--- config.mk ---
export PLATFORM = asap7
export DESIGN_NAME = queen_stack_flat
export DESIGN_NICKNAME = d
export VERILOG_FILES = /design/src/rtl/queen_stack_pkg.sv /design/src/rtl/queen_stack_if.sv /design/src/rtl/queen_stack_stack_mem.sv /design/src/rtl/queen_stack.sv /design/src/flat_wrapper.sv
export SDC_FILE = /design/constraint.sdc
export NUM_CORES = 1
export LEC_CHECK = 0
export ABC_AREA = 1
export ABC_CLOCK_PERIOD_IN_PS = 450
export BUFFER_PORTS_ARGS = -buffer_cell BUFx2_ASAP7_75t_R
export CAP_MARGIN = 20
export CORE_ASPECT_RATIO = 0.5
export CORE_UTILIZATION = 55
export CORNER = TC
export DETAILED_ROUTE_END_ITERATION = 10
export PLACE_DENSITY = 0.76
export SLEW_MARGIN = 10
export SYNTH_ARGS = -nofsm -noshare
export SYNTH_HDL_FRONTEND = slang
export SYNTH_HIERARCHICAL = 1
export SYNTH_MINIMUM_KEEP_SIZE = 0
export SYNTH_SLANG_ARGS = --single-unit
--- constraint.sdc ---
# times in ps, capacitances in fF
create_clock -name clk -period 450 [get_ports clk]
set_clock_uncertainty 15 [all_clocks]
set_input_delay 135 -clock clk [delete_from_list [all_inputs] [get_ports clk]]
set_output_delay 135 -clock clk [all_outputs]
set_load 2 [all_outputs]
--- src/rtl/queen_stack_pkg.sv ---
// Shared types and defaults for the queen_stack LIFO responder.
// Optional random-read port is enabled with the STACK_RANDOM_READ_EN macro.
package queen_stack_pkg;

  localparam int DEFAULT_DATA_WIDTH = 3;
  localparam int DEFAULT_DEPTH      = 8;

  typedef enum logic [1:0] {
    ST_IDLE = 2'd0,
    ST_EXEC = 2'd1,
    ST_ACK  = 2'd2
  } state_t;

  typedef enum logic [1:0] {
    OP_NONE = 2'd0,
    OP_PUSH = 2'd1,
    OP_POP  = 2'd2
  } op_t;

endpackage

--- src/rtl/queen_stack_if.sv ---
// Request/response bundle between the queen controller (master) and queen_stack (slave).
// STACK_RANDOM_READ_EN adds the rd_index/rd_data lookup pair.
interface queen_stack_if
  import queen_stack_pkg::*;
#(
  parameter int DATA_WIDTH = DEFAULT_DATA_WIDTH,
  parameter int DEPTH      = DEFAULT_DEPTH
) ();

  localparam int CW = $clog2(DEPTH + 1);

  logic                  push;
  logic                  pop;
  logic [DATA_WIDTH-1:0] din;
  logic [DATA_WIDTH-1:0] dout;
  logic                  stack_ready;
  logic                  underflow;
  logic                  overflow;
  logic                  empty;
  logic                  full;
  logic [CW-1:0]         count;

`ifdef STACK_RANDOM_READ_EN
  logic [$clog2(DEPTH)-1:0] rd_index;
  logic [DATA_WIDTH-1:0]    rd_data;

  modport master (
    output push, pop, din, rd_index,
    input  dout, stack_ready, underflow, overflow, empty, full, count, rd_data
  );

  modport slave (
    input  push, pop, din, rd_index,
    output dout, stack_ready, underflow, overflow, empty, full, count, rd_data
  );
`else
  modport master (
    output push, pop, din,
    input  dout, stack_ready, underflow, overflow, empty, full, count
  );

  modport slave (
    input  push, pop, din,
    output dout, stack_ready, underflow, overflow, empty, full, count
  );
`endif

endinterface

--- src/rtl/queen_stack_stack_mem.sv ---
// DEPTH x DATA_WIDTH register file: one synchronous write port, one combinational
// top-of-stack read port, plus a lookup read port when STACK_RANDOM_READ_EN is defined.
module stack_mem #(
  parameter int DATA_WIDTH = 3,
  parameter int DEPTH      = 8,
  localparam int AW        = $clog2(DEPTH)
) (
  input  logic                  clk,
`ifdef STACK_RANDOM_READ_EN
  input  logic [AW-1:0]         rd_index,
  output logic [DATA_WIDTH-1:0] rd_data,
`endif
  input  logic                  we,
  input  logic [AW-1:0]         waddr,
  input  logic [DATA_WIDTH-1:0] wdata,
  input  logic [AW-1:0]         raddr,
  output logic [DATA_WIDTH-1:0] rdata
);

  logic [DATA_WIDTH-1:0] mem [DEPTH];

  // NOTE: storage has no reset; entries above count are never read as valid,
  // and leaving it out lets the array map onto plain flops or LUT RAM.
  always_ff @(posedge clk) begin
    if (we) mem[waddr] <= wdata;
  end

  assign rdata = mem[raddr];

`ifdef STACK_RANDOM_READ_EN
  // Bottom entry is index 0; indices at or above count return stale contents.
  assign rd_data = mem[rd_index];
`endif

endmodule

--- src/rtl/queen_stack.sv ---
// Handshaked LIFO for the 8-queen controller: IDLE -> EXEC -> ACK per request.
// Define STACK_RANDOM_READ_EN to expose the combinational rd_index/rd_data lookup.
module queen_stack
  import queen_stack_pkg::*;
#(
  parameter int DATA_WIDTH = DEFAULT_DATA_WIDTH,
  parameter int DEPTH      = DEFAULT_DEPTH
) (
  input logic          clk,
  input logic          reset,
  queen_stack_if.slave bus
);

  localparam int CW = $clog2(DEPTH + 1);
  localparam int AW = $clog2(DEPTH);

  state_t                state;
  state_t                state_next;
  op_t                   op_q;
  logic [DATA_WIDTH-1:0] din_q;
  logic [DATA_WIDTH-1:0] dout_q;
  logic [DATA_WIDTH-1:0] top_data;
  logic [CW-1:0]         count_q;
  logic                  underflow_q;
  logic                  overflow_q;

  logic                  latch_req;
  logic                  do_exec;
  logic                  stack_ready;
  logic                  mem_we;
  logic                  is_empty;
  logic                  is_full;
  logic [AW-1:0]         waddr;
  logic [AW-1:0]         raddr;

  assign is_empty = (count_q == '0);
  assign is_full  = (count_q == CW'(DEPTH));
  assign waddr    = count_q[AW-1:0];
  assign raddr    = AW'(count_q - CW'(1));
  assign mem_we   = do_exec && (op_q == OP_PUSH) && !is_full;

  // NOTE: clocked state uses non-blocking assignments so every register
  // samples pre-edge values regardless of process ordering.
  always_ff @(posedge clk or posedge reset) begin
    if (reset) state <= ST_IDLE;
    else       state <= state_next;
  end

  // NOTE: every output of this block gets a default first, so no path can
  // leave a signal unassigned and infer a latch.
  always_comb begin
    state_next  = state;
    latch_req   = 1'b0;
    do_exec     = 1'b0;
    stack_ready = 1'b0;
    unique case (state)
      ST_IDLE: begin
        if (bus.push || bus.pop) begin
          latch_req  = 1'b1;
          state_next = ST_EXEC;
        end
      end
      ST_EXEC: begin
        do_exec    = 1'b1;
        state_next = ST_ACK;
      end
      ST_ACK: begin
        stack_ready = 1'b1;
        state_next  = ST_IDLE;
      end
      default: state_next = ST_IDLE;
    endcase
  end

  // Push wins when both requests arrive together; a still-held pop is taken
  // on the next IDLE visit.
  always_ff @(posedge clk or posedge reset) begin
    if (reset) begin
      op_q        <= OP_NONE;
      din_q       <= '0;
      count_q     <= '0;
      dout_q      <= '0;
      underflow_q <= 1'b0;
      overflow_q  <= 1'b0;
    end else begin
      if (latch_req) begin
        op_q <= bus.push ? OP_PUSH : OP_POP;
        if (bus.push) din_q <= bus.din;
      end
      if (do_exec) begin
        unique case (op_q)
          OP_PUSH: begin
            if (is_full) begin
              overflow_q <= 1'b1;
            end else begin
              count_q     <= count_q + CW'(1);
              underflow_q <= 1'b0;
            end
          end
          OP_POP: begin
            if (is_empty) begin
              underflow_q <= 1'b1;
            end else begin
              dout_q     <= top_data;
              count_q    <= count_q - CW'(1);
              overflow_q <= 1'b0;
            end
          end
          default: ;
        endcase
      end
    end
  end

  stack_mem #(
    .DATA_WIDTH(DATA_WIDTH),
    .DEPTH     (DEPTH)
  ) u_mem (
    .clk     (clk),
`ifdef STACK_RANDOM_READ_EN
    .rd_index(bus.rd_index),
    .rd_data (bus.rd_data),
`endif
    .we      (mem_we),
    .waddr   (waddr),
    .wdata   (din_q),
    .raddr   (raddr),
    .rdata   (top_data)
  );

  assign bus.dout        = dout_q;
  assign bus.stack_ready = stack_ready;
  assign bus.underflow   = underflow_q;
  assign bus.overflow    = overflow_q;
  assign bus.empty       = is_empty;
  assign bus.full        = is_full;
  assign bus.count       = count_q;

endmodule

--- src/flat_wrapper.sv ---
// flat-port wrapper written by rule: the top's interface ports become plain ports
module queen_stack_flat import queen_stack_pkg::*;
#(
  parameter int DATA_WIDTH = DEFAULT_DATA_WIDTH,
  parameter int DEPTH      = DEFAULT_DEPTH
)
  (clk, reset, bus_push, bus_pop, bus_din, bus_dout, bus_stack_ready, bus_underflow, bus_overflow, bus_empty, bus_full, bus_count);
  queen_stack_if #(.DATA_WIDTH(DATA_WIDTH), .DEPTH(DEPTH)) bus_i ();
  input logic clk;
  input logic reset;
  input wire logic [$bits(bus_i.push)-1:0] bus_push;
  input wire logic [$bits(bus_i.pop)-1:0] bus_pop;
  input wire logic [$bits(bus_i.din)-1:0] bus_din;
  output wire logic [$bits(bus_i.dout)-1:0] bus_dout;
  output wire logic [$bits(bus_i.stack_ready)-1:0] bus_stack_ready;
  output wire logic [$bits(bus_i.underflow)-1:0] bus_underflow;
  output wire logic [$bits(bus_i.overflow)-1:0] bus_overflow;
  output wire logic [$bits(bus_i.empty)-1:0] bus_empty;
  output wire logic [$bits(bus_i.full)-1:0] bus_full;
  output wire logic [$bits(bus_i.count)-1:0] bus_count;
  assign bus_i.push = bus_push;
  assign bus_i.pop = bus_pop;
  assign bus_i.din = bus_din;
  assign bus_dout = bus_i.dout;
  assign bus_stack_ready = bus_i.stack_ready;
  assign bus_underflow = bus_i.underflow;
  assign bus_overflow = bus_i.overflow;
  assign bus_empty = bus_i.empty;
  assign bus_full = bus_i.full;
  assign bus_count = bus_i.count;
  queen_stack #(.DATA_WIDTH(DATA_WIDTH), .DEPTH(DEPTH)) u_core (.clk(clk), .reset(reset), .bus(bus_i));
endmodule
==> results of run 1 <==
==> metrics by stage <==
step | cells | cell area (um^2) | utilization [%]
4_1_cts | 328 | 36.4 | 61.8
3_5_place_dp | 320 | 35.7 | 60.6
6_report | 328 | 36.4 | 61.8
3_3_place_gp | 320 | 35.7 | 60.6
5_1_grt | 328 | 36.4 | 61.8
2_1_floorplan | 266 | 33.7 | -
==> worst max-delay path: stages, from the launching register on <==
cell                     delay, ps
DFFASRHQNx1_ASAP7_75t_R         82
BUFx3_ASAP7_75t_R               54
INVx1_ASAP7_75t_R               41
BUFx2_ASAP7_75t_R               34
==> state kept, by name (all words and copies together) (netlist names) <==
signal	cells
u_core/bus.dout	3
u_core/u_mem/mem	24
u_core/bus.count	4
u_core/state	2
u_core/din_q	3
u_core/bus.overflow	1
u_core/op_q	2
u_core/bus.underflow	1
==> synth_stat cells <==
cell | number | area, um^2
AND2x4_ASAP7_75t_R | 3 | 0.437
NAND2x2_ASAP7_75t_R | 9 | 1.31
NOR2x2_ASAP7_75t_R | 5 | 0.729
XOR2x1_ASAP7_75t_R | 1 | 0.175
XOR2x2_ASAP7_75t_R | 4 | 0.642
DFFHQNx1_ASAP7_75t_R | 24 | 7.00
OR4x2_ASAP7_75t_R | 1 | 0.117
AND2x2_ASAP7_75t_R | 9 | 0.787
AND3x1_ASAP7_75t_R | 1 | 0.0875
OAI21x1_ASAP7_75t_R | 21 | 2.45
NAND3x1_ASAP7_75t_R | 2 | 0.321
AO21x2_ASAP7_75t_R | 12 | 1.22
INVx3_ASAP7_75t_R | 1 | 0.0729
AO21x1_ASAP7_75t_R | 3 | 0.262
BUFx6f_ASAP7_75t_R | 3 | 0.437
INVx1_ASAP7_75t_R | 32 | 1.40
INVx4_ASAP7_75t_R | 1 | 0.0875
AOI21x1_ASAP7_75t_R | 13 | 1.52
NOR3x1_ASAP7_75t_R | 1 | 0.160
OA211x2_ASAP7_75t_R | 1 | 0.117
NOR2x1_ASAP7_75t_R | 25 | 2.19
INVx2_ASAP7_75t_R | 8 | 0.467
BUFx2_ASAP7_75t_R | 2 | 0.146
TIEHIx1_ASAP7_75t_R | 1 | 0.0437
OA22x2_ASAP7_75t_R | 1 | 0.146
OR2x2_ASAP7_75t_R | 6 | 0.525
NAND2x1_ASAP7_75t_R | 31 | 2.71
DFFASRHQNx1_ASAP7_75t_R | 16 | 6.07
OA21x2_ASAP7_75t_R | 14 | 1.43
==> placed cells by master, fill, tap and decap left out <==
cell	instances
INVx1_ASAP7_75t_R	32
XOR2x1_ASAP7_75t_R	1
NAND2x1_ASAP7_75t_R	31
AO21x2_ASAP7_75t_R	12
OAI21x1_ASAP7_75t_R	21
INVx2_ASAP7_75t_R	8
OA22x2_ASAP7_75t_R	1
OA21x2_ASAP7_75t_R	14
AND2x4_ASAP7_75t_R	3
DFFASRHQNx1_ASAP7_75t_R	16
BUFx3_ASAP7_75t_R	1
TIEHIx1_ASAP7_75t_R	16
INVx3_ASAP7_75t_R	4
BUFx2_ASAP7_75t_R	18
NAND2x2_ASAP7_75t_R	9
AOI21x1_ASAP7_75t_R	13
AND3x1_ASAP7_75t_R	1
BUFx4_ASAP7_75t_R	5
INVx4_ASAP7_75t_R	1
XOR2x2_ASAP7_75t_R	4
AND2x2_ASAP7_75t_R	9
NOR2x1_ASAP7_75t_R	25
NOR3x1_ASAP7_75t_R	1
OA211x2_ASAP7_75t_R	1
DFFHQNx1_ASAP7_75t_R	24
AO21x1_ASAP7_75t_R	3
OR4x2_ASAP7_75t_R	1
NOR2x2_ASAP7_75t_R	5
NAND3x1_ASAP7_75t_R	2
OR2x2_ASAP7_75t_R	6
==> worst min path at each step <==
stage                    startpoint                   end  slack [ps]  cells after the start
6_report         u_core/bus.dout[0]    u_core/bus.dout[0]          41                      1
5_1_grt          u_core/bus.dout[0]    u_core/bus.dout[0]          43                      1
4_1_cts        u_core/bus.underflow  u_core/bus.underflow          41                      1
3_5_place_dp   u_core/bus.underflow  u_core/bus.underflow          42                      1
3_3_place_gp     u_core/bus.dout[1]    u_core/bus.dout[1]          41                      1
2_1_floorplan  u_core/bus.underflow  u_core/bus.underflow          40                      1
==> final cells by class <==
class                           instances  area, um^2  share of cell area, %
Clock inverter                          3       0.219                  0.600
Multi-Input combinational cell        163        17.3                   47.6
Tap cell                               40        1.17                   3.20
Sequential cell                        40        13.1                   35.9
Timing Repair Buffer                   19        1.40                   3.84
Clock buffer                            5       0.510                   1.40
Inverter                               42        2.03                   5.56
Tie cell                               16       0.700                   1.92
==> per-layer routing <==
metal,track usage (%),wire [um]
M3,12.6,229
M5,1.81,14
M4,2.46,31
M7,0,0
M2,16.1,216
M6,0,0
==> power by group <==
group	internal, mW	switching (mW)
clock	0.0229	0.0367
combinational	0.147	0.229
sequential	0.178	0.0336
==> kinds of logic after synthesis <==
family,count (synthesis),share of synthesized area (%)
simple gates,93,28.4
other cells,1,0.132
xor+xnor,5,2.47
compound gates,65,21.6
flops,40,39.5
buf+inv,47,7.90
==> flow_results.xml, run 1 <==
<?xml version="1.0" encoding="UTF-8"?>
<metrics>
  <group name="critical_path">
    <metric name="worst_setup_path_end_kind" unit="">primary output</metric>
    <metric name="cp.arrival" unit="ps">269</metric>
    <metric name="crit_type" unit="">reg2out</metric>
    <metric name="cp_data_required_time" unit="ps">300</metric>
    <metric name="reg2reg_setup_slack" unit="ps">124</metric>
    <metric name="ff2ff_path_depth" unit="">9</metric>
    <metric name="cp-startpoint" unit="">u_core/bus.count[0]</metric>
    <metric name="rr_endpoint" unit="">u_core/u_mem/mem[6][1]</metric>
    <metric name="startpoint_type" unit="">flop</metric>
    <metric name="critical_path.reg2reg.startpoint" unit="">u_core/bus.count[2]</metric>
    <metric name="crit_fanout" unit="">25</metric>
    <metric name="timing.critical_path.to" unit="">bus_count[0]</metric>
  </group>
  <group name="sta">
    <metric name="timing.slew.headroom" unit="%">56.5</metric>
    <metric name="achievable-frequency" unit="MHz">2390</metric>
    <metric name="period_share" unit="%">93.1</metric>
    <metric name="hold_ws" unit="ps">41.0</metric>
    <metric name="final_period_minus_worst_setup_slack" unit="ps">419</metric>
    <metric name="final.setup.tns" unit="ps">0</metric>
    <metric name="report.final.setup_viol" unit="">0</metric>
    <metric name="setup_ws" unit="ps">31.0</metric>
    <metric name="hold_viol" unit="">0</metric>
    <metric name="grt_setup_unrepaired" unit="">no</metric>
    <metric name="max_slew.worst_pin.slew" unit="ps">139</metric>
    <metric name="pins_over_their_slew_limit" unit="">0</metric>
  </group>
  <group name="die">
    <metric name="initial_core_util" unit="%">56.1</metric>
    <metric name="floorplan.core_area" unit="um^2">58.9</metric>
    <metric name="die_h" unit="um">7.48</metric>
    <metric name="die_width" unit="um">13.0</metric>
    <metric name="floorplan.die_area" unit="um^2">97.0</metric>
    <metric name="row_count" unit="">20</metric>
    <metric name="top_level_ports" unit="">19</metric>
  </group>
  <group name="placement">
    <metric name="port_buffer_cells" unit="">18</metric>
    <metric name="dp_hpwl" unit="um">394</metric>
    <metric name="finalWeightedCongestion" unit="">0.548</metric>
    <metric name="place_worst_setup_slack" unit="ps">92.3</metric>
  </group>
  <group name="final_layout">
    <metric name="diodes_inserted" unit="">0</metric>
    <metric name="num-fill-cells" unit="">301</metric>
    <metric name="finalNetCount" unit="">294</metric>
    <metric name="drive_above_1_share" unit="%">35.4</metric>
    <metric name="layout-area-overhead-vs-synth" unit="%">10.2</metric>
  </group>
  <group name="yosys">
    <metric name="synthesis.area" unit="um^2">33.1</metric>
    <metric name="netlist_instances" unit="">251</metric>
    <metric name="postSynthAreaPerCell" unit="um^2">0.132</metric>
    <metric name="synth_seq_area_share" unit="%">39.5</metric>
    <metric name="synth-seq-cells" unit="">40</metric>
    <metric name="synth.yosys.warnings" unit="">34</metric>
    <metric name="synth_cell_types" unit="">29</metric>
  </group>
  <group name="power_and_ir_drop">
    <metric name="power" unit="uW">647</metric>
    <metric name="power_density" unit="nW/um^2">17800</metric>
    <metric name="max-vdd-ir-drop" unit="mV">6.40</metric>
    <metric name="leakagePower" unit="nW">27.9</metric>
  </group>
  <group name="global_route">
    <metric name="grt_max_degree" unit="">26</metric>
    <metric name="grt_pass1_vias" unit="">1915</metric>
    <metric name="track_usage" unit="%">6.73</metric>
    <metric name="grt_pass1_wl" unit="um">857</metric>
    <metric name="grt_overflow" unit="">0</metric>
  </group>
  <group name="detailed_routing">
    <metric name="residual_drc" unit="">0</metric>
    <metric name="drc_violation_total_after_the_first_tritonroute_iteration" unit="">43</metric>
    <metric name="post_drt_wl_per_cell" unit="um">1.50</metric>
    <metric name="via_count" unit="">2001</metric>
    <metric name="drtAntennaViolNets" unit="">0</metric>
    <metric name="detailedRoute.firstPassIterationCount" unit="">3</metric>
    <metric name="total_routed_wirelength" unit="um">492</metric>
    <metric name="post_drt_via_cell_ratio" unit="">6.10</metric>
  </group>
  <group name="job">
    <metric name="max-cap-violations" unit="">0</metric>
  </group>
  <group name="cts">
    <metric name="postCtsSetupRepairBufs" unit="">0</metric>
    <metric name="cts_htree_levels" unit="">2</metric>
    <metric name="clkLatencyLatePin" unit="ps">57</metric>
    <metric name="count_of_instances_resized_after_the_clock_tree_is_built" unit="">0</metric>
    <metric name="numCtsBuffers" unit="">5</metric>
    <metric name="clock_tree.buffer_depth" unit="">2</metric>
    <metric name="tritoncts" unit="">done</metric>
    <metric name="cts.hold.buffers_added" unit="">0</metric>
    <metric name="worst_setup_hold_path_clk_slew" unit="ps">24</metric>
    <metric name="clock_sinks" unit="">40</metric>
    <metric name="cts_root_buf" unit="">BUFx4_ASAP7_75t_R</metric>
  </group>
  <group name="min_path">
    <metric name="min_path_type" unit="">reg2reg</metric>
  </group>
  <group name="outcome">
    <metric name="status" unit="">complete, no violations</metric>
  </group>
</metrics>
Power figures use the tool's default switching activity.
==> run 2: changes to the inputs <==
--- a/config.mk
+++ b/config.mk
@@ -9,14 +9,14 @@
 export ABC_CLOCK_PERIOD_IN_PS = 450
 export BUFFER_PORTS_ARGS = -buffer_cell BUFx2_ASAP7_75t_R
 export CAP_MARGIN = 20
+export CELL_PAD_IN_SITES_DETAIL_PLACEMENT = 2
+export CELL_PAD_IN_SITES_GLOBAL_PLACEMENT = 2
 export CORE_ASPECT_RATIO = 0.5
-export CORE_UTILIZATION = 55
+export CORE_UTILIZATION = 42
 export CORNER = TC
 export DETAILED_ROUTE_END_ITERATION = 10
-export PLACE_DENSITY = 0.76
+export PLACE_DENSITY_LB_ADDON = 0.1
 export SLEW_MARGIN = 10
 export SYNTH_ARGS = -nofsm -noshare
 export SYNTH_HDL_FRONTEND = slang
-export SYNTH_HIERARCHICAL = 1
-export SYNTH_MINIMUM_KEEP_SIZE = 0
 export SYNTH_SLANG_ARGS = --single-unit
==> flow_results.xml, run 2 <==
<?xml version="1.0" encoding="UTF-8"?>
<metrics>
  <group name="final_layout">
    <metric name="layout-area-overhead-vs-synth" unit="%">8.16</metric>
    <metric name="diodes_inserted" unit="">0</metric>
    <metric name="drive_above_1_share" unit="%">25.9</metric>
    <metric name="layout_commonest_cell" unit="">INVx1_ASAP7_75t_R</metric>
    <metric name="layout.cells.non_filler" unit="">363</metric>
    <metric name="top_register" unit="">u_core.u_mem.mem</metric>
    <metric name="final_cell_mix" unit="">47 x INVx1_ASAP7_75t_R, 39 x OAI21x1_ASAP7_75t_R, 27 x NAND2x2_ASAP7_75t_R</metric>
    <metric name="finalNetCount" unit="">319</metric>
    <metric name="largest_register_ff_count" unit="">24</metric>
  </group>
  <group name="detailed_routing">
    <metric name="drtAntennaViolNets" unit="">0</metric>
    <metric name="drt-m2-wl" unit="um">326</metric>
    <metric name="route.m3.wl" unit="um">348</metric>
    <metric name="drc_violation_total_after_the_first_tritonroute_iteration" unit="">32</metric>
    <metric name="route.m4.wl" unit="um">35</metric>
    <metric name="post_drt_wl_per_cell" unit="um">1.99</metric>
    <metric name="detailedRoute.firstPassIterationCount" unit="">2</metric>
    <metric name="total_routed_wirelength" unit="um">722</metric>
    <metric name="via_count" unit="">2315</metric>
    <metric name="residual_drc" unit="">0</metric>
    <metric name="post_drt_via_cell_ratio" unit="">6.38</metric>
  </group>
  <group name="critical_path">
    <metric name="rr_endpoint" unit="">u_core.u_mem.mem[4][1]</metric>
    <metric name="crit_type" unit="">reg2out</metric>
    <metric name="reg2reg_setup_slack" unit="ps">117</metric>
    <metric name="startpoint_type" unit="">flop</metric>
    <metric name="timing.critical_path.to" unit="">bus_empty</metric>
    <metric name="critical_path.reg2reg.startpoint" unit="">u_core.bus.count[1]</metric>
    <metric name="cp-startpoint" unit="">u_core.bus.count[1]</metric>
    <metric name="worst_setup_path_end_kind" unit="">primary output</metric>
    <metric name="ff2ff_path_depth" unit="">6</metric>
    <metric name="cp_data_required_time" unit="ps">300</metric>
    <metric name="crit_fanout" unit="">7</metric>
    <metric name="cp.arrival" unit="ps">283</metric>
  </group>
  <group name="die">
    <metric name="row_count" unit="">25</metric>
    <metric name="initial_core_util" unit="%">42.8</metric>
    <metric name="floorplan.core_area" unit="um^2">91.9</metric>
    <metric name="floorplan.die_area" unit="um^2">139</metric>
    <metric name="die_h" unit="um">8.84</metric>
    <metric name="die_width" unit="um">15.7</metric>
    <metric name="top_level_ports" unit="">19</metric>
  </group>
  <group name="yosys">
    <metric name="synth-seq-cells" unit="">40</metric>
    <metric name="synthTopCellsByCount" unit="">47 x INVx1_ASAP7_75t_R, 39 x OAI21x1_ASAP7_75t_R, 27 x NAND2x2_ASAP7_75t_R</metric>
    <metric name="synth-async-reset-ratio" unit="%">40.0</metric>
    <metric name="synthesis.area" unit="um^2">39.3</metric>
    <metric name="netlist.area_leader.share" unit="%">17.8</metric>
    <metric name="synthFlopType" unit="">DFFHQNx1_ASAP7_75t_R</metric>
    <metric name="synth_seq_area_share" unit="%">33.2</metric>
    <metric name="synth_cell_types" unit="">29</metric>
    <metric name="netlist_instances" unit="">277</metric>
    <metric name="synth.top_cells.by_area" unit="">DFFHQNx1_ASAP7_75t_R 18%, DFFASRHQNx1_ASAP7_75t_R 15%, OAI21x1_ASAP7_75t_R 12%</metric>
    <metric name="synth_area_leader_cell" unit="">DFFHQNx1_ASAP7_75t_R</metric>
    <metric name="synth_most_common_cell" unit="">INVx1_ASAP7_75t_R</metric>
    <metric name="synth.yosys.warnings" unit="">1</metric>
    <metric name="postSynthAreaPerCell" unit="um^2">0.142</metric>
  </group>
  <group name="placement">
    <metric name="dp_hpwl" unit="um">578</metric>
    <metric name="port_buffer_cells" unit="">18</metric>
    <metric name="place_inst" unit="">355</metric>
    <metric name="finalWeightedCongestion" unit="">0.535</metric>
  </group>
  <group name="sta">
    <metric name="hold_ws" unit="ps">50.1</metric>
    <metric name="max_slew.worst_pin.slew" unit="ps">148</metric>
    <metric name="final_period_minus_worst_setup_slack" unit="ps">433</metric>
    <metric name="timing.slew.headroom" unit="%">53.7</metric>
    <metric name="pins_over_their_slew_limit" unit="">0</metric>
    <metric name="report.final.setup_viol" unit="">0</metric>
    <metric name="period_share" unit="%">96.1</metric>
    <metric name="achievable-frequency" unit="MHz">2310</metric>
    <metric name="final.setup.tns" unit="ps">0</metric>
    <metric name="grt_setup_unrepaired" unit="">no</metric>
    <metric name="hold_viol" unit="">0</metric>
  </group>
  <group name="cts">
    <metric name="worst_setup_hold_path_clk_slew" unit="ps">24</metric>
    <metric name="clock_tree.buffer_depth" unit="">2</metric>
    <metric name="clkLatencyLatePin" unit="ps">56</metric>
    <metric name="cts_root_buf" unit="">BUFx4_ASAP7_75t_R</metric>
    <metric name="numCtsBuffers" unit="">5</metric>
    <metric name="clock_sinks" unit="">40</metric>
    <metric name="tritoncts" unit="">done</metric>
    <metric name="postCtsSetupRepairBufs" unit="">0</metric>
    <metric name="cts.hold.buffers_added" unit="">0</metric>
    <metric name="cts_htree_levels" unit="">2</metric>
    <metric name="count_of_instances_resized_after_the_clock_tree_is_built" unit="">0</metric>
  </group>
  <group name="power_and_ir_drop">
    <metric name="max-vdd-ir-drop" unit="mV">3.14</metric>
    <metric name="power_density" unit="nW/um^2">15800</metric>
    <metric name="leakagePower" unit="nW">30.4</metric>
  </group>
  <group name="global_route">
    <metric name="grt_max_degree" unit="">26</metric>
    <metric name="track_usage" unit="%">6.97</metric>
    <metric name="grt_overflow" unit="">0</metric>
    <metric name="grt_pass1_wl" unit="um">1180</metric>
    <metric name="grt_pass1_vias" unit="">2412</metric>
  </group>
  <group name="outcome">
    <metric name="status" unit="">complete, no violations</metric>
  </group>
  <group name="job">
    <metric name="max-cap-violations" unit="">0</metric>
  </group>
  <group name="min_path">
    <metric name="whs_path_depth" unit="">3</metric>
    <metric name="min_path_type" unit="">reg2reg</metric>
  </group>
</metrics>
[run 2: changes by cell type in the layout (fill, tap and decap cells not counted), sizes merged, moves of 7 or more]
cell,previous run,this run
AND2,12,4
AO21,15,7
AOI21,13,6
INV,45,54
NAND3,2,27
NOR3,1,9
OA21,14,1
OAI21,21,39
[run 2: cell type report]
class,instances,area [um^2]
fillers,580,49.4
multi-input cells,173,22.1
flip-flops and latches,40,13.1
inverters,54,2.61
repair buffers,22,1.72
well taps,50,1.46
clock buffers,8,0.831
tie cells,16,0.700
[run 2: through the flow]
step	total power, mW	cell area [um^2]	worst slack (ps)	utilization [%]
floorplan	0.571	39.9	149	-
global placement	0.608	41.7	85.5	45.4
detailed placement	0.614	41.7	81.0	45.4
CTS	0.679	42.5	15.1	46.3
global route	0.700	42.5	9.49	46.3
finish	0.671	42.5	17.3	46.3
[run 2: kinds of logic after synthesis]
| kind of cell | synth area share (%) |
|---|---|
| simple gates | 37.8 |
| buf+inv | 10.4 |
| compound gates | 17.7 |
| flops | 33.2 |
| xor+xnor | 0.816 |
| other cells | 0.111 |
[run 2: where the power goes]
part | total [mW] | internal (mW) | switching (mW)
registers | 0.216 | 0.175 | 0.0409
clock network | 0.0670 | 0.0319 | 0.0351
logic | 0.389 | 0.125 | 0.263
[run 2: layer usage]
| layer | GRT usage, % | vias to the layer above | share of wire, % |
|---|---|---|---|
| M7 | 0 | - | 0 |
| M6 | 0 | 0 | 0 |
| M5 | 1.17 | 0 | 1.7 |
| M4 | 2.62 | 16 | 4.8 |
| M3 | 13.7 | 58 | 48 |
| M2 | 16.1 | 1321 | 45 |
| M1 | - | 920 | - |
[run 2: critical path, stage by stage, from the launching register on]
cell                     delay (ps)
DFFASRHQNx1_ASAP7_75t_R         102
NAND2x2_ASAP7_75t_R              55
NOR2x2_ASAP7_75t_R               36
BUFx2_ASAP7_75t_R                31
[run 2: how the worst min path moves through the flow]
stage                            from                      to  slack (ps)
2_1_floorplan  u_core.u_mem.mem[2][2]  u_core.u_mem.mem[2][2]          47
3_3_place_gp   u_core.u_mem.mem[2][2]  u_core.u_mem.mem[2][2]          49
3_5_place_dp   u_core.u_mem.mem[2][2]  u_core.u_mem.mem[2][2]          50
4_1_cts        u_core.u_mem.mem[2][2]  u_core.u_mem.mem[2][2]          50
5_1_grt           u_core.bus.overflow     u_core.bus.overflow          53
6_report          u_core.bus.overflow     u_core.bus.overflow          50
==> run 3: changes to the inputs <==
--- a/config.mk
+++ b/config.mk
@@ -12,11 +12,13 @@
 export CELL_PAD_IN_SITES_DETAIL_PLACEMENT = 2
 export CELL_PAD_IN_SITES_GLOBAL_PLACEMENT = 2
 export CORE_ASPECT_RATIO = 0.5
-export CORE_UTILIZATION = 42
+export CORE_UTILIZATION = 40
 export CORNER = TC
 export DETAILED_ROUTE_END_ITERATION = 10
 export PLACE_DENSITY_LB_ADDON = 0.1
 export SLEW_MARGIN = 10
 export SYNTH_ARGS = -nofsm -noshare
 export SYNTH_HDL_FRONTEND = slang
+export SYNTH_HIERARCHICAL = 1
+export SYNTH_MINIMUM_KEEP_SIZE = 0
 export SYNTH_SLANG_ARGS = --single-unit
==> flow_results.xml, run 3 (synthesized netlist as in run 1, its figures left out) <==
<?xml version="1.0" encoding="UTF-8"?>
<metrics>
  <group name="cts">
    <metric name="cts_htree_levels" unit="">2</metric>
    <metric name="clkLatencyLatePin" unit="ps">56</metric>
    <metric name="cts.hold.buffers_added" unit="">0</metric>
    <metric name="tritoncts" unit="">done</metric>
    <metric name="clock_sinks" unit="">40</metric>
    <metric name="worst_setup_hold_path_clk_slew" unit="ps">23</metric>
    <metric name="cts_root_buf" unit="">BUFx4_ASAP7_75t_R</metric>
    <metric name="clock_tree.buffer_depth" unit="">2</metric>
    <metric name="numCtsBuffers" unit="">5</metric>
    <metric name="postCtsSetupRepairBufs" unit="">0</metric>
    <metric name="count_of_instances_resized_after_the_clock_tree_is_built" unit="">0</metric>
  </group>
  <group name="critical_path">
    <metric name="crit_fanout" unit="">10</metric>
    <metric name="timing.critical_path.buf_inv" unit="">2</metric>
    <metric name="rr_endpoint" unit="">u_core/u_mem/mem[2][0]</metric>
    <metric name="crit_type" unit="">reg2out</metric>
    <metric name="critical-path-max-stage-delay" unit="ps">79</metric>
    <metric name="worst_path_max_delay_cell" unit="">DFFASRHQNx1_ASAP7_75t_R</metric>
    <metric name="cp.arrival" unit="ps">256</metric>
    <metric name="ff2ff_path_depth" unit="">9</metric>
    <metric name="critical_path.reg2reg.startpoint" unit="">u_core/bus.count[2]</metric>
    <metric name="crit_path_cell_chain" unit="">INVx2 &gt; NOR3x1 &gt; BUFx2</metric>
    <metric name="cp_data_required_time" unit="ps">300</metric>
    <metric name="worst_setup_path_end_kind" unit="">primary output</metric>
    <metric name="delay_heaviest_family_cp" unit="">buffers and inverters</metric>
    <metric name="reg2reg_setup_slack" unit="ps">123</metric>
    <metric name="startpoint_type" unit="">flop</metric>
  </group>
  <group name="min_path">
    <metric name="min_path_type" unit="">reg2reg</metric>
    <metric name="hp-start" unit="">u_core/bus.dout[1]</metric>
    <metric name="worstHoldEndpoint" unit="">u_core/bus.dout[1]</metric>
    <metric name="whs_path_depth" unit="">1</metric>
  </group>
  <group name="final_layout">
    <metric name="diodes_inserted" unit="">0</metric>
    <metric name="layout_commonest_cell" unit="">INVx1_ASAP7_75t_R</metric>
    <metric name="drive_above_1_share" unit="%">35.2</metric>
    <metric name="top_register" unit="">u_core/u_mem/mem</metric>
    <metric name="layout-area-overhead-vs-synth" unit="%">10.8</metric>
    <metric name="final_cell_mix" unit="">32 x INVx1_ASAP7_75t_R, 31 x NAND2x1_ASAP7_75t_R, 25 x NOR2x1_ASAP7_75t_R</metric>
    <metric name="layout.cells.non_filler" unit="">333</metric>
    <metric name="largest_register_ff_count" unit="">24</metric>
    <metric name="finalNetCount" unit="">294</metric>
  </group>
  <group name="die">
    <metric name="initial_core_util" unit="%">41.6</metric>
    <metric name="top_level_ports" unit="">19</metric>
    <metric name="floorplan.core_area" unit="um^2">79.5</metric>
    <metric name="die_width" unit="um">14.9</metric>
    <metric name="die_h" unit="um">8.43</metric>
    <metric name="floorplan.die_area" unit="um^2">125</metric>
    <metric name="row_count" unit="">23</metric>
  </group>
  <group name="placement">
    <metric name="place_inst" unit="">326</metric>
    <metric name="dp_hpwl" unit="um">493</metric>
    <metric name="finalWeightedCongestion" unit="">0.510</metric>
    <metric name="place_worst_setup_slack" unit="ps">108</metric>
    <metric name="port_buffer_cells" unit="">18</metric>
  </group>
  <group name="outcome">
    <metric name="status" unit="">complete, no violations</metric>
  </group>
  <group name="sta">
    <metric name="final.setup.tns" unit="ps">0</metric>
    <metric name="setup_ws" unit="ps">44.4</metric>
    <metric name="hold_viol" unit="">0</metric>
    <metric name="max_slew.worst_pin.slew" unit="ps">141</metric>
    <metric name="achievable-frequency" unit="MHz">2470</metric>
    <metric name="report.final.setup_viol" unit="">0</metric>
    <metric name="period_share" unit="%">90.1</metric>
    <metric name="final_period_minus_worst_setup_slack" unit="ps">406</metric>
    <metric name="grt_setup_unrepaired" unit="">no</metric>
    <metric name="pins_over_their_slew_limit" unit="">0</metric>
    <metric name="hold_ws" unit="ps">41.0</metric>
    <metric name="timing.slew.headroom" unit="%">55.9</metric>
  </group>
  <group name="global_route">
    <metric name="grt_overflow" unit="">0</metric>
    <metric name="grt_pass1_vias" unit="">2122</metric>
    <metric name="grt_pass1_wl" unit="um">1030</metric>
    <metric name="grt_max_degree" unit="">25</metric>
    <metric name="track_usage" unit="%">6.68</metric>
  </group>
  <group name="detailed_routing">
    <metric name="detailedRoute.firstPassIterationCount" unit="">3</metric>
    <metric name="drtAntennaViolNets" unit="">0</metric>
    <metric name="post_drt_via_cell_ratio" unit="">6.08</metric>
    <metric name="via_count" unit="">2024</metric>
    <metric name="residual_drc" unit="">0</metric>
    <metric name="drc_violation_total_after_the_first_tritonroute_iteration" unit="">54</metric>
    <metric name="total_routed_wirelength" unit="um">616</metric>
    <metric name="post_drt_wl_per_cell" unit="um">1.85</metric>
  </group>
  <group name="power_and_ir_drop">
    <metric name="sw_frac_of_total" unit="%">46.1</metric>
    <metric name="max-vdd-ir-drop" unit="mV">4.37</metric>
    <metric name="netSwitchingPower" unit="uW">302</metric>
    <metric name="power_density" unit="nW/um^2">17900</metric>
    <metric name="leakagePower" unit="nW">28.0</metric>
    <metric name="p_int" unit="uW">353</metric>
    <metric name="pwr-share-comb" unit="%">58.2</metric>
    <metric name="share_clk_of_total_power" unit="%">9.5</metric>
    <metric name="part_of_the_total_power_dissipated_in_sequential_elements" unit="%">32.3</metric>
  </group>
  <group name="job">
    <metric name="max-cap-violations" unit="">0</metric>
  </group>
</metrics>
run 3: per-layer routing:
layer  vias up  wire length, um  GRT usage, %
M3          50              295          13.3
M6           0                0             0
M2        1123              278          15.0
M7           -                0             0
M1         831                -             -
M4          20               23          2.39
M5           0               18          1.80
run 3: final cells by class:
class	instances	area (um^2)
timing repair buffer	19	1.40
sequential	40	13.1
multi-input combinational	163	17.3
fill	527	42.9
tap	46	1.34
clock buffer	7	0.744
tie	16	0.700
inverter	42	2.03
run 3: per-stage QoR:
| step | util, % | total power [mW] | area (um^2) |
|---|---|---|---|
| 2_1_floorplan | - | 0.557 | 33.7 |
| 3_3_place_gp | 45.1 | 0.593 | 35.9 |
| 3_5_place_dp | 45.1 | 0.601 | 35.9 |
| 4_1_cts | 46.1 | 0.663 | 36.6 |
| 5_1_grt | 46.1 | 0.685 | 36.6 |
| 6_report | 46.1 | 0.656 | 36.6 |
run 3: worst max-delay path by stage:
stage | from | to | slack, ps | depth (start not counted)
global placement | u_core/bus.count[2] | bus_full | 112 | 3
detailed placement | u_core/bus.count[2] | bus_full | 108 | 3
finish | u_core/bus.count[2] | bus_full | 44 | 3
CTS | u_core/bus.count[2] | bus_full | 42 | 3
global route | u_core/bus.count[2] | bus_full | 32 | 3
floorplan | u_core/bus.count[0] | u_core/u_mem/mem[2][0] | 124 | 9
run 3: power groups by stage:
stage | combinational [mW] | clock [mW] | sequential, mW
after floorplan | 0.343 | 0 | 0.215
after global routing | 0.403 | 0.0664 | 0.215
after detailed placement | 0.384 | 0 | 0.217
final | 0.382 | 0.0623 | 0.212
after CTS | 0.386 | 0.0639 | 0.213
after global placement | 0.378 | 0 | 0.215
